File: src/rtl/done_sig_skid_fifo.sv
// Done/data skid FIFO between the memory return path and the controller FSM.
// Optional stall statistics are enabled with the DONE_SIG_SKID_STATS_EN macro.
module done_sig_skid_fifo #(
    parameter int unsigned BLOCK_WIDTH  = 32,
    parameter int unsigned DEPTH        = 4,
    parameter int unsigned AFULL_MARGIN = 1,
    parameter int unsigned CW           = $clog2(DEPTH + 1)
) (
    input  logic                   clk,
    input  logic                   rst_n,
    input  logic                   fsm_enabling,
    output logic                   real_enable,
    input  logic                   real_done,
    input  logic [BLOCK_WIDTH-1:0] real_data,
    input  logic                   buff_full,
    output logic                   fsm_virtual_done,
    output logic [BLOCK_WIDTH-1:0] fsm_virtual_data,
    output logic [CW-1:0]          hold_count,
    output logic                   hold_overflow
`ifdef DONE_SIG_SKID_STATS_EN
    ,
    output logic [15:0]            stall_cycles
`endif
);

    localparam int unsigned PW = (DEPTH > 1) ? $clog2(DEPTH) : 1;

    typedef enum logic [1:0] {
        ST_PASS  = 2'd0,
        ST_DRAIN = 2'd1,
        ST_FULL  = 2'd2
    } state_e;

    state_e                 state_q, state_d;
    logic [CW-1:0]          count_q, count_d;
    logic [PW-1:0]          rd_ptr_q, rd_ptr_d;
    logic [PW-1:0]          wr_ptr_q, wr_ptr_d;
    logic                   overflow_q, overflow_d;
    logic [BLOCK_WIDTH-1:0] mem_q [DEPTH];

    logic          empty, full, bypass, push_req, push, pop;
    logic [CW-1:0] free_entries;

`ifdef DONE_SIG_SKID_STATS_EN
    logic [15:0] stall_q, stall_d;
`endif

    // Control state, pointers and sticky overflow flag.
    always_ff @(posedge clk or negedge rst_n) begin
        if (!rst_n) begin
            state_q    <= ST_PASS;
            count_q    <= '0;
            rd_ptr_q   <= '0;
            wr_ptr_q   <= '0;
            overflow_q <= 1'b0;
`ifdef DONE_SIG_SKID_STATS_EN
            stall_q    <= '0;
`endif
        end else begin
            state_q    <= state_d;
            count_q    <= count_d;
            rd_ptr_q   <= rd_ptr_d;
            wr_ptr_q   <= wr_ptr_d;
            overflow_q <= overflow_d;
`ifdef DONE_SIG_SKID_STATS_EN
            stall_q    <= stall_d;
`endif
        end
    end

    // Hold storage needs no reset; occupancy tracking makes stale words invisible.
    always_ff @(posedge clk) begin
        if (push) begin
            mem_q[wr_ptr_q] <= real_data;
        end
    end

    always_comb begin
        state_d          = state_q;
        count_d          = count_q;
        rd_ptr_d         = rd_ptr_q;
        wr_ptr_d         = wr_ptr_q;
        overflow_d       = overflow_q;
        fsm_virtual_done = 1'b0;
        fsm_virtual_data = '0;
        real_enable      = 1'b0;

        empty        = (state_q == ST_PASS);
        full         = (state_q == ST_FULL);
        bypass       = empty & real_done & ~buff_full;
        pop          = ~empty & ~buff_full;
        push_req     = real_done & ~bypass;
        push         = push_req & (~full | pop);
        free_entries = CW'(DEPTH) - count_q;

        if (bypass) begin
            fsm_virtual_done = 1'b1;
            fsm_virtual_data = real_data;
        end else if (pop) begin
            fsm_virtual_done = 1'b1;
            fsm_virtual_data = mem_q[rd_ptr_q];
        end

        // Throttle early so in-flight returns find room; also cut when the first word parks.
        real_enable = fsm_enabling & (free_entries > CW'(AFULL_MARGIN))
                    & ~(empty & real_done & buff_full);

        if (push_req & full & ~pop) begin
            overflow_d = 1'b1;
        end

        if (push) begin
            wr_ptr_d = (wr_ptr_q == PW'(DEPTH - 1)) ? '0 : wr_ptr_q + PW'(1);
        end
        if (pop) begin
            rd_ptr_d = (rd_ptr_q == PW'(DEPTH - 1)) ? '0 : rd_ptr_q + PW'(1);
        end

        count_d = count_q + CW'(push) - CW'(pop);

        if (count_d == '0) begin
            state_d = ST_PASS;
        end else if (count_d == CW'(DEPTH)) begin
            state_d = ST_FULL;
        end else begin
            state_d = ST_DRAIN;
        end

`ifdef DONE_SIG_SKID_STATS_EN
        stall_d = stall_q;
        if (fsm_enabling & ~real_enable & (stall_q != 16'hFFFF)) begin
            stall_d = stall_q + 16'd1;
        end
`endif
    end

    assign hold_count    = count_q;
    assign hold_overflow = overflow_q;
`ifdef DONE_SIG_SKID_STATS_EN
    assign stall_cycles  = stall_q;
`endif

endmodule

File: config.mk
export PLATFORM = ihp-sg13g2
export DESIGN_NAME = done_sig_skid_fifo
export DESIGN_NICKNAME = d
export VERILOG_FILES = /design/src/rtl/done_sig_skid_fifo.sv
export SDC_FILE = /design/constraint.sdc
export NUM_CORES = 1
export LEC_CHECK = 0
export CAP_MARGIN = 20
export CORE_ASPECT_RATIO = 1.2
export CORE_MARGIN = 18
export CORE_UTILIZATION = 32
export DETAILED_ROUTE_END_ITERATION = 10
export DONT_BUFFER_PORTS = 1
export PLACE_DENSITY = 0.59
export SETUP_SLACK_MARGIN = 0.3
export SLEW_MARGIN = 20
export SYNTH_ARGS = -nofsm -noshare
export SYNTH_HDL_FRONTEND = slang
export SYNTH_SLANG_ARGS = --single-unit
File: constraint.sdc
create_clock -name clk -period 1.83 [get_ports clk]
set_input_delay 0.549 -clock clk [delete_from_list [all_inputs] [get_ports clk]]
set_output_delay 0.549 -clock clk [all_outputs]
set_load 0.03 [all_outputs]
File: ihp-sg13g2_excerpts/config.mk
# Some lines of ihp-sg13g2/config.mk
# A value set with ?= is a default, which the design's own settings replace.
export DONT_USE_CELLS += \
sg13g2_lgcp_1 \
sg13g2_sighold \
sg13g2_slgcp_1 \
sg13g2_dfrbp_2
export IO_PLACER_V ?= Metal2
export IO_PLACER_H ?= Metal3
export MIN_ROUTING_LAYER    ?= Metal2
export MAX_ROUTING_LAYER    ?= Metal5
File: ihp-sg13g2_excerpts/tech.lef
# Some lines of ihp-sg13g2/lef/sg13g2_tech.lef
LAYER Metal1
  TYPE ROUTING ;
  DIRECTION HORIZONTAL ;
  PITCH 0.42 ;
  WIDTH 0.16 ;
END Metal1
LAYER Metal2
  TYPE ROUTING ;
  DIRECTION VERTICAL ;
  PITCH 0.48 ;
  WIDTH 0.20 ;
END Metal2
LAYER Metal3
  TYPE ROUTING ;
  DIRECTION HORIZONTAL ;
  PITCH 0.42 ;
  WIDTH 0.20 ;
END Metal3
LAYER Metal4
  TYPE ROUTING ;
  DIRECTION VERTICAL ;
  PITCH 0.48 ;
  WIDTH 0.20 ;
END Metal4
LAYER Metal5
  TYPE ROUTING ;
  DIRECTION HORIZONTAL ;
  PITCH 0.42 ;
  WIDTH 0.20 ;
END Metal5
# Some lines of ihp-sg13g2/lef/sg13g2_stdcell.lef
SITE CoreSite
  CLASS CORE ;
  SIZE 0.48 BY 3.78 ;
END CoreSite
File: ihp-sg13g2_excerpts/setRC.tcl
# Some lines of ihp-sg13g2/setRC.tcl
# Resistance in kohm and capacitance in pF, per um of wire. Final timing uses extracted values instead.
set_layer_rc -layer Metal2 -resistance 2.53519E-03 -capacitance 1.69121E-04
set_layer_rc -layer Metal3 -resistance 1.54329E-03 -capacitance 1.82832E-04
set_layer_rc -layer Metal4 -resistance 6.31424E-04 -capacitance 1.66454E-04
set_layer_rc -layer Metal5 -resistance 6.84051E-04 -capacitance 8.57431E-05
set_wire_rc -signal -resistance 2.07259E-03 -capacitance 1.73072E-04
set_wire_rc -clock -resistance 2.48603E-03 -capacitance 1.44812E-04
File: ihp-sg13g2_excerpts/cells.lib
/* Excerpt of the cell library that the flow read, with its values unchanged. Cells: for some kinds
   of gate, the type with the most instances after synthesis of the first run. It also covers part
   of the worst setup path after layout of the first run. Some of that path's arcs have their delay
   table, with only the index points near the path's slews and loads. Where several tables fit an
   arc's edges, the slowest sets its delay; tables that set no delay on this path are left out. The
   other tables are samples, cut to their first index points. Everything else is left out. */
/* ihp-sg13g2/lib/sg13g2_stdcell_typ_1p20V_25C.lib */
library (sg13g2_stdcell_typ_1p20V_25C) {
  delay_model : table_lookup;
  capacitive_load_unit (1,pf);
  leakage_power_unit : "1pW";
  time_unit : "1ns";
  voltage_unit : "1V";
  nom_temperature : 25;
  nom_voltage : 1.2;
  operating_conditions (sg13g2_stdcell_typ_1p20V_25C) {
    process : 1;
    temperature : 25;
    voltage : 1.2;
  }
  power_lut_template (POWER_7x7ds1) {
    variable_1 : input_transition_time;
    variable_2 : total_output_net_capacitance;
  }
  lu_table_template (TIMING_DELAY_7x7ds1) {
    variable_1 : input_net_transition;
    variable_2 : total_output_net_capacitance;
  }
  power_lut_template (passive_POWER_7x1ds1) {
    variable_1 : input_transition_time;
  }
  cell (sg13g2_a22oi_1) {
    area : 10.8486;
    cell_leakage_power : 138.865;
    pin (Y) {
      direction : "output";
      function : "!((A1*A2)+(B1*B2))";
      timing () {
        related_pin : "A1";
        timing_sense : negative_unate;
        timing_type : combinational;
        when : "(A2 * B1)";
        cell_fall (TIMING_DELAY_7x7ds1) {
          index_1 ("0.0186, 0.0966");
          index_2 ("0.001, 0.0234, 0.039");
          values ( \
            "0.0444888, 0.13967, 0.203851", \
            "0.0760862, 0.181709, 0.246306" \
          );
        }
      }
    }
    pin (A1) {
      direction : "input";
      capacitance : 0.00310361;
    }
    pin (A2) {
      direction : "input";
      capacitance : 0.00309569;
    }
    pin (B1) {
      direction : "input";
      capacitance : 0.00303787;
    }
    pin (B2) {
      direction : "input";
      capacitance : 0.00301539;
    }
  }
  cell (sg13g2_buf_2) {
    area : 9.072;
    pin (X) {
      direction : "output";
      function : "A";
      timing () {
        related_pin : "A";
        timing_sense : positive_unate;
        timing_type : combinational;
        cell_rise (TIMING_DELAY_7x7ds1) {
          index_1 ("0.0966, 0.174");
          index_2 ("0.001, 0.0468");
          values ( \
            "0.0935084, 0.164723", \
            "0.117733, 0.190429" \
          );
        }
      }
    }
    pin (A) {
      direction : "input";
      capacitance : 0.00261926;
    }
  }
  cell (sg13g2_buf_8) {
    area : 23.5872;
    cell_leakage_power : 692.69;
    pin (X) {
      direction : "output";
      function : "A";
    }
    pin (A) {
      direction : "input";
      capacitance : 0.00856578;
    }
  }
  cell (sg13g2_dfrbpq_1) {
    area : 48.9888;
    cell_leakage_power : 510.516;
    pin (Q) {
      direction : "output";
      function : "IQ";
    }
    pin (CLK) {
      direction : "input";
      capacitance : 0.00276968;
      internal_power () {
        rise_power (passive_POWER_7x1ds1) {
          index_1 ("0.0186, 0.0966");
          values ( \
            "0.0110468, 0.0106605" \
          );
        }
      }
    }
    pin (D) {
      direction : "input";
      capacitance : 0.00141962;
    }
    pin (RESET_B) {
      direction : "input";
      capacitance : 0.00508666;
    }
    ff (IQ,IQN) {
      clear : "RESET_B'";
      clocked_on : "CLK";
      next_state : "D";
    }
  }
  cell (sg13g2_dfrbpq_2) {
    area : 50.8032;
    pin (Q) {
      direction : "output";
      function : "IQ";
      timing () {
        related_pin : "CLK";
        timing_sense : non_unate;
        timing_type : rising_edge;
        cell_fall (TIMING_DELAY_7x7ds1) {
          index_1 ("0.0186, 0.0966");
          index_2 ("0.001, 0.0468");
          values ( \
            "0.166796, 0.229169", \
            "0.204373, 0.266674" \
          );
        }
      }
    }
    pin (CLK) {
      direction : "input";
      capacitance : 0.00277906;
    }
    pin (D) {
      direction : "input";
      capacitance : 0.00142328;
    }
    pin (RESET_B) {
      direction : "input";
      capacitance : 0.00513072;
    }
    ff (IQ,IQN) {
      clear : "RESET_B'";
      clocked_on : "CLK";
      next_state : "D";
    }
  }
  cell (sg13g2_inv_1) {
    area : 5.4432;
    cell_leakage_power : 63.0032;
    pin (Y) {
      direction : "output";
      function : "!(A)";
    }
    pin (A) {
      direction : "input";
      capacitance : 0.00286745;
    }
  }
  cell (sg13g2_inv_2) {
    area : 7.2576;
    pin (Y) {
      direction : "output";
      function : "!(A)";
      timing () {
        related_pin : "A";
        timing_sense : negative_unate;
        timing_type : combinational;
        cell_rise (TIMING_DELAY_7x7ds1) {
          index_1 ("0.0186, 0.0966");
          index_2 ("0.001, 0.0468");
          values ( \
            "0.0178818, 0.0843021", \
            "0.0336635, 0.126716" \
          );
        }
      }
    }
    pin (A) {
      direction : "input";
      capacitance : 0.00567488;
    }
  }
  cell (sg13g2_mux2_1) {
    area : 18.144;
    cell_leakage_power : 246.339;
    pin (X) {
      direction : "output";
      function : "(!S*A0)+(S*A1)";
      internal_power () {
        related_pin : "S";
        rise_power (POWER_7x7ds1) {
          index_1 ("0.0186, 0.0966, 0.174");
          index_2 ("0.001, 0.0234");
          values ( \
            "0.00907677, 0.00945737", \
            "0.00898543, 0.00934673", \
            "0.00895423, 0.00924473" \
          );
        }
      }
    }
    pin (A0) {
      direction : "input";
      capacitance : 0.00278055;
    }
    pin (A1) {
      direction : "input";
      capacitance : 0.00288461;
    }
    pin (S) {
      direction : "input";
      capacitance : 0.00505031;
    }
  }
  cell (sg13g2_nor4_2) {
    area : 21.7728;
    pin (Y) {
      direction : "output";
      function : "!(A+B+C+D)";
      timing () {
        related_pin : "A";
        timing_sense : negative_unate;
        timing_type : combinational;
        cell_rise (TIMING_DELAY_7x7ds1) {
          index_1 ("0.0186, 0.0966, 0.174");
          index_2 ("0.001, 0.0468");
          values ( \
            "0.111204, 0.386114", \
            "0.13666, 0.41212", \
            "0.153314, 0.431654" \
          );
        }
      }
    }
    pin (A) {
      direction : "input";
      capacitance : 0.00575888;
    }
    pin (B) {
      direction : "input";
      capacitance : 0.00571716;
    }
    pin (C) {
      direction : "input";
      capacitance : 0.00567206;
    }
    pin (D) {
      direction : "input";
      capacitance : 0.00553397;
    }
  }
}
* Yosys cells after proc, flatten, opt, wreduce, memory -nomap -nowiden
Memories as Yosys holds them, arrays and structs flattened. Index checks and enable logic that the tools add are counted. Widths: inputs -> output; s select.
Word-level totals: bits in writable memories 128, output and inout port bits 38, memories kept 1, bits of input ports 37, register bits after elaboration 10
Cells by class: reductions and logical operators 2, add/sub/neg operators 5, magnitude comparators 1, bitwise gates (word level) 17, equality and inequality tests 4, multiplexer cells 10
Memories:
- mem_q | depth 4, bits a word 32, read ports 1, clocked after memory_dff 0, wr ports 1, line 39 | logic [BLOCK_WIDTH-1:0] mem_q [DEPTH];
Operators with widths (count):
- $mux 32 | 2
- $and 1x1->1 | 10
- $mux 2 | 4
- $eq 2x2->1 const B | 3
- $not 1->1 | 6
- $add 2x1->2 const B | 2
- $mux 1 | 4
- $add 3x1->3 | 1
- $eq 3x3->1 const B | 1
- $gt 3x1->1 const B | 1
- $logic_not 3->1 | 1
- $sub 3x1->3 | 1
- $sub 3x3->3 const A | 1
- $logic_not 2->1 | 1
- $or 1x1->1 | 1

* Depth between registers and ports, before layout
Gate-level depths: netlist of the first run.
depth in word-level cells 11, mapped depth 8, gate-level depth less buffers 5

* Least setup slack after synthesis of the first run
OpenSTA, ideal clock, no wires.
path type input to output, from input buff_full, to output fsm_virtual_data[21], stages 5, required time 1.281 ns, data arrival time 1.193 ns, setup slack 0.088 ns, path through buf_16 > nor4_2 > buf_1 > a22oi_1 > inv_1
Between the ends: word-level cells in the longest chain between the ends 4, elaborated cells on any way between the ends 5
Ends and longest elaborated chain:
- from (decl) | line 15 | input logic buff_full,
- $not 1->1 (*) | line 90, 91
- $and 1x1->1 | line 91 | pop = ~empty & ~buff_full;
- $mux 32 | line 99 | end else if (pop) begin
- $mux 32 (*) | line 96 | if (bypass) begin
- to (decl) | line 17 | output logic [BLOCK_WIDTH-1:0] fsm_virtual_data,
Mark *: on every way between the ends. The rest lies on a longest branch, timed or not.

* Worst setup path after layout of the first run
from register state_q[1], to output fsm_virtual_data[22]
Between the ends: word-level cells in the longest chain between the ends 5, elaborated cells on any way between the ends 7
Ends and longest elaborated chain:
- from (decl) | line 34 | state_e state_q, state_d;
- from (signal assigned) | line 60 | state_q <= state_d;
- $logic_not 2->1 (*) | line 88 | empty = (state_q == ST_PASS);
- $not 1->1 | line 91
- $and 1x1->1 | line 91
- $mux 32 | line 99
- $mux 32 (*) | line 96
Marked as above.

* Use of the excerpt's cells after synthesis of the first run
Instances and area:
- dfrbpq_1 | count 138, area of all instances 6760.5 sq um
- mux2_1 | count 127, area of all instances 2304.3 sq um
- a22oi_1 | count 35, area of all instances 379.7 sq um
- inv_1 | count 35, area of all instances 190.5 sq um
- buf_8 | count 14, area of all instances 330.2 sq um
- buf_2 | count 5, area of all instances 45.4 sq um
- nor4_2 | count 1, area of all instances 21.8 sq um
- types not in the excerpt (24) | count 98, area of all instances 1936.0 sq um
- total | count 453, area of all instances 11968.3 sq um

* Worst setup path after layout of the first run, arc by arc
Loads are pin plus wire capacitance. Wire resistance can move a delay away from a plain table lookup.
Start of the path: path type register to output, clock arrival at the launching flip-flop 0.3670 ns
Arcs:
- dfrbpq_2 | arc CLK -> Q, edge in and out rise -> fall, wire delay to the input 0.0000 ns, input slew 0.0232 ns, output load 0.0212 pF, cell delay 0.1963 ns
- nor4_2 | arc A -> Y, edge in and out fall -> rise, wire delay to the input 0.0004 ns, input slew 0.0451 ns, output load 0.0057 pF, cell delay 0.1480 ns
- buf_2 | arc A -> X, edge in and out rise -> rise, wire delay to the input 0.0001 ns, input slew 0.1103 ns, output load 0.0349 pF, cell delay 0.1499 ns
- buf_8 | arc A -> X, edge in and out rise -> rise, wire delay to the input 0.0013 ns, input slew 0.0817 ns, output load 0.0761 pF, cell delay 0.1139 ns
- buf_8 | arc A -> X, edge in and out rise -> rise, wire delay to the input 0.0031 ns, input slew 0.0518 ns, output load 0.0310 pF, cell delay 0.0837 ns
- a22oi_1 | arc A1 -> Y, edge in and out rise -> fall, wire delay to the input 0.0002 ns, input slew 0.0295 ns, output load 0.0091 pF, cell delay 0.0837 ns
- inv_2 | arc A -> Y, edge in and out fall -> rise, wire delay to the input 0.0001 ns, input slew 0.0780 ns, output load 0.0339 pF, cell delay 0.0917 ns
End of the path: data arrival time 1.2399 ns, required time 1.2810 ns, setup slack 0.0411 ns

==> results of run 1 <==
## per-stage QoR
step | instances | setup slack (ns) | total power [mW] | cell area (µm²)
finish | 684 | 0.0411 | 15.1 | 15300
global route | 684 | -0.0605 | 15.8 | 15300
CTS | 678 | -0.00719 | 15.2 | 15200
detailed placement | 598 | -0.0275 | 10.8 | 13000
global placement | 598 | -0.0264 | 10.7 | 13000
floorplan | 580 | 0.194 | 10.0 | 13000
## cell usage in the layout (no fill, tap or decap), drive strengths merged
cell and instances:
tiehi 128, and3 1, a21oi 2, nand2 6
inv 45, nor2 5, o21ai 4, xnor2 7
xor2 1, mux2 129, and2 5, or2 2
nor2b 6, nand2b 1, nor4 1, mux4 32
a22oi 35, nand3 1, nor3 2, buf 128
a221oi 3, dfrbpq 138, a21o 2
## registers in the layout, indices dropped and copies added, names as in the netlist
signal         flops
wr_ptr_q           2
state_q            2
rd_ptr_q           2
mem_q            128
hold_count         3
hold_overflow      1
## worst paths after layout
| kind | startpoint | endpoint | slack (ns) |
|---|---|---|---|
| min in group clk | real_data[22] | mem_q[1][22] | 0.31 |
| setup / recovery | state_q[1] | fsm_virtual_data[22] | 0.04 |
| setup reg to reg | state_q[1] | mem_q[3][4] | 0.44 |
| hold reg to reg | hold_count[1] | hold_count[1] | 0.31 |
| hold / removal | rst_n | rd_ptr_q[1] | 0.28 |
| max in group asynchronous | rst_n | wr_ptr_q[1] | 1.53 |
## logic make-up after synthesis
group | synth area share
simple gates | 0.0249
mux | 0.298
flops | 0.565
buf+inv | 0.0602
compound gates | 0.0420
xor+xnor | 0.00970
other cells | 0.000606
## worst max-delay path: stages, from the launching register on
cell and delay (ns):
dfrbpq_2 0.20, nor4_2 0.15, buf_2 0.15, buf_8 0.11
buf_8 0.08, a22oi_1 0.08, inv_2 0.09
## final cells by class
class | count | area, µm²
clock inverters | 10 | 54.4
flip-flops and latches | 138 | 6770
multi-input cells | 245 | 4500
repair buffers | 79 | 1320
clock buffers | 49 | 1500
inverters | 35 | 250
tie cells | 128 | 929
fillers | 2131 | 21300
## repair_timing
action / in CTS / in global routing
pin swaps: 29 / 11
gates resized for setup: 64 / 6
cloned: 0 / 0
setup endpoints to repair: 34 / 44
setup buffers: 21 / 6
## per-layer routing
metal,GRT usage,wire length [µm],vias to the layer above
Metal5,0,0,-
Metal4,0.00175,404,0
Metal3,0.0964,10100,42
Metal2,0.141,12000,1923
Metal1,-,-,2128
## power by group
part           internal, mW  switching, mW
registers              6.20          0.582
clock network          2.60           1.11
logic                  2.75           1.87
==> run metrics, run 1 <==
status finished with violations; failing checks max-fanout violations; RSZ-0062 raised after global routing true; vias in the first global route 4678; vias 4093; leading area contributor after synthesis dfrbpq_1; CP max FO 8; Die ar. 0.0527 mm²; Worst EP arrival 1.24 ns; Routed WL 22500 µm; Initial DRT Pass Iterations 4; WP data required 1.28 ns; post-route ant nets 0; Clock Tree Buf Depth 3; Ports 75; HP Class input port to async pin; sink count of the clock tree 138; leakage power total 1460 nW; setup_tns 0 ns; total gr overflow 0; CTS tree done; Vias/cell 5.98; Post-route DRC 0; cts hold-fix bufs 0; H-tree depth 5; f_max 0.559 GHz; Slew headroom 0.880; Inserted Diodes 0; Hold Vio Cnt, Final 0; post-synthesis sequential area ratio 0.565; post-DP HPWL 15900 µm; Distinct cells, synth 31; area of the mapped netlist 0.0120 mm²; most common cell in the netlist dfrbpq_1; Final Cycle Share 0.978; CP startpoint kind register; initial antenna violation count 0; Core Area 0.0366 mm²; number of synthesized register bits 138; CP Capture Type output port; placer congestion estimate 0.474; Post-synth top cells dfrbpq_1, mux2_1, a22oi_1, inv_1, mux4_1; cts bufs inserted 49; Hold Worst Slack 0.278 ns; die height 248 µm; first-pass GRT wire length 34500 µm; YS warnings 1; largest net degree at the start of global routing 17; pins over their fanout limit 1; final setup vio count 0; max cap viols 0; max-slew violation count 0; GRT Total Usage 0.0587; fin util 0.419; Area Overhead vs Synth 28.1%; ys flop type dfrbpq_1; Core Rows 55; Max Clock Skew 0.00648 ns; Clock Latency Late Sink 0.37 ns; Port Buffers 0; CTS clk-pin slew, worst paths 0.03 ns; Peak VDD IR 10.1 mV; clk root buf buf_8; Post-Syn Instances 453; share of the synthesized area in the top cell type 0.565; mean routed wirelength per cell 32.8 µm; Initial Util 0.327; share of post-route cells with drive strength above 1 0.232; Syn Area/Cell 26.4 µm²; min Tclk post-route 1.79 ns; actual slew at the worst max-slew pin 0.300 ns; Final Net Count 713; Crit Path Class register to output port; ranking of synthesized cells by area dfrbpq_1, mux2_1, mux4_1, a22oi_1, buf_8; die width 213 µm; PwrDens 986 mW/mm²; FF-to-FF path depth 8; DRT iter0 DRCs 205; Tapcells 0
No activity file was read; power rests on OpenSTA's default activity.
==> run 2: changes to the inputs <==
--- a/config.mk
+++ b/config.mk
@@ -11,6 +11,7 @@
 export CORE_UTILIZATION = 32
 export DETAILED_ROUTE_END_ITERATION = 10
 export DONT_BUFFER_PORTS = 1
+export HOLD_SLACK_MARGIN = 0.1
 export PLACE_DENSITY = 0.59
 export SETUP_SLACK_MARGIN = 0.3
 export SLEW_MARGIN = 20
==> constraint.sdc (replaced) <==
create_clock -name clk -period 1.71 [get_ports clk]
set_input_delay 0.513 -clock clk [delete_from_list [all_inputs] [get_ports clk]]
set_output_delay 0.513 -clock clk [all_outputs]
set_load 0.03 [all_outputs]
==> run metrics, run 2 (synthesis gave the netlist of run 1 again) <==
status finished with violations; failing checks max-fanout violations, negative setup slack; leakage power total 1450 nW; actual slew at the worst max-slew pin 0.189 ns; Post-route DRC 0; DRT iter0 DRCs 155; Max Clock Skew 0.00338 ns; CTS clk-pin slew, worst paths 0.03 ns; placer congestion estimate 0.495; Ports 75; CP Capture Type output port; final setup vio count 4; Core Rows 55; CP startpoint kind register; vias 4158; Final Net Count 722; max reg flops 128; Core Area 0.0366 mm²; Area Overhead vs Synth 29.0%; most frequent cells in the layout dfrbpq_1, tiehi, mux2_1; Tapcells 0; Routed WL 22100 µm; fin util 0.422; Peak VDD IR 6.54 mV; CTS tree done; mean routed wirelength per cell 31.9 µm; Vias/cell 6.00; WP data required 1.20 ns; most common cell after layout, fill and taps aside dfrbpq_1; RSZ-0062 raised after global routing true; initial antenna violation count 0; Slew headroom 0.925; CP max FO 8; max cap viols 0; Worst EP arrival 1.22 ns; total gr overflow 0; Crit Path Class register to output port; Initial Util 0.327; cts bufs inserted 49; Hold Vio Cnt, Final 0; post-DP HPWL 15700 µm; DP Cell Count 600; PwrDens 1050 mW/mm²; max-slew violation count 0; die width 213 µm; Final Cycle Share 1.02; Top reg by flops mem_q; vias in the first global route 4643; clk root buf buf_8; fin area 0.0154 mm²; pins over their fanout limit 1; final worst slack -0.0260 ns; f_max 0.576 GHz; setup_tns -0.0455 ns; largest net degree at the start of global routing 17; r2r startpoint hold_count[2]; first-pass GRT wire length 33600 µm; Port Buffers 0; Non-Filler Instances 693; Die ar. 0.0527 mm²; Hold Worst Slack 0.241 ns; Tot Pwr 16.2 mW; share of post-route cells with drive strength above 1 0.227; Inserted Diodes 0; sink count of the clock tree 138; HP Class input port to async pin; Initial DRT Pass Iterations 4; GRT Total Usage 0.0573; post-route ant nets 0; Clock Tree Buf Depth 3; Setup crit start rd_ptr_q[0]; Clock Latency Late Sink 0.37 ns; H-tree depth 5; placed instance area 0.0131 mm²; min Tclk post-route 1.74 ns; worst slack at placement 0.00851 ns; die height 248 µm
run 2: final timing paths:
kind	endpoint	slack, ns	cells past startpoint
max in group asynchronous	rd_ptr_q[1]	1.45	0
min in group clk	mem_q[0][17]	0.27	1
setup reg to reg	state_q[1]	0.13	16
hold / removal	state_q[0]	0.24	0
setup / recovery	fsm_virtual_data[18]	-0.03	5
hold reg to reg	mem_q[0][17]	0.31	1
run 2: repair_timing:
action,CTS,global route
setup buffers,15,19
hold buffers,0,0
endpoints found under the setup margin,34,43
resized for setup,38,21
pin swaps,28,19
run 2: area by class of cell:
| type | count | area (µm²) |
|---|---|---|
| clock buffer | 49 | 1500 |
| clock inverter | 10 | 54.4 |
| fill | 2131 | 21200 |
| inverter | 35 | 250 |
| multi-input combinational | 245 | 4510 |
| sequential | 138 | 6770 |
| tie | 128 | 929 |
| timing repair buffer | 88 | 1420 |
run 2: power by group:
| part | internal, mW | switching (mW) |
|---|---|---|
| combinational | 2.98 | 2.01 |
| sequential | 6.64 | 0.613 |
| clock | 2.79 | 1.18 |
| total | 12.4 | 3.80 |
run 2: critical path, cell delays in order (launching register included):
cell and delay (ns):
dfrbpq_2 0.21, buf_16 0.09, buf_8 0.09, mux4_1 0.26, a22oi_1 0.10, inv_2 0.09
run 2: layer usage:
layer,part of all wire,GRT usage,up-vias,wire [µm]
Metal1,-,-,2151,-
Metal2,0.54,0.146,1929,11900
Metal3,0.43,0.0888,78,9500
Metal4,0.029,0.000750,0,648
Metal5,0,0,-,0
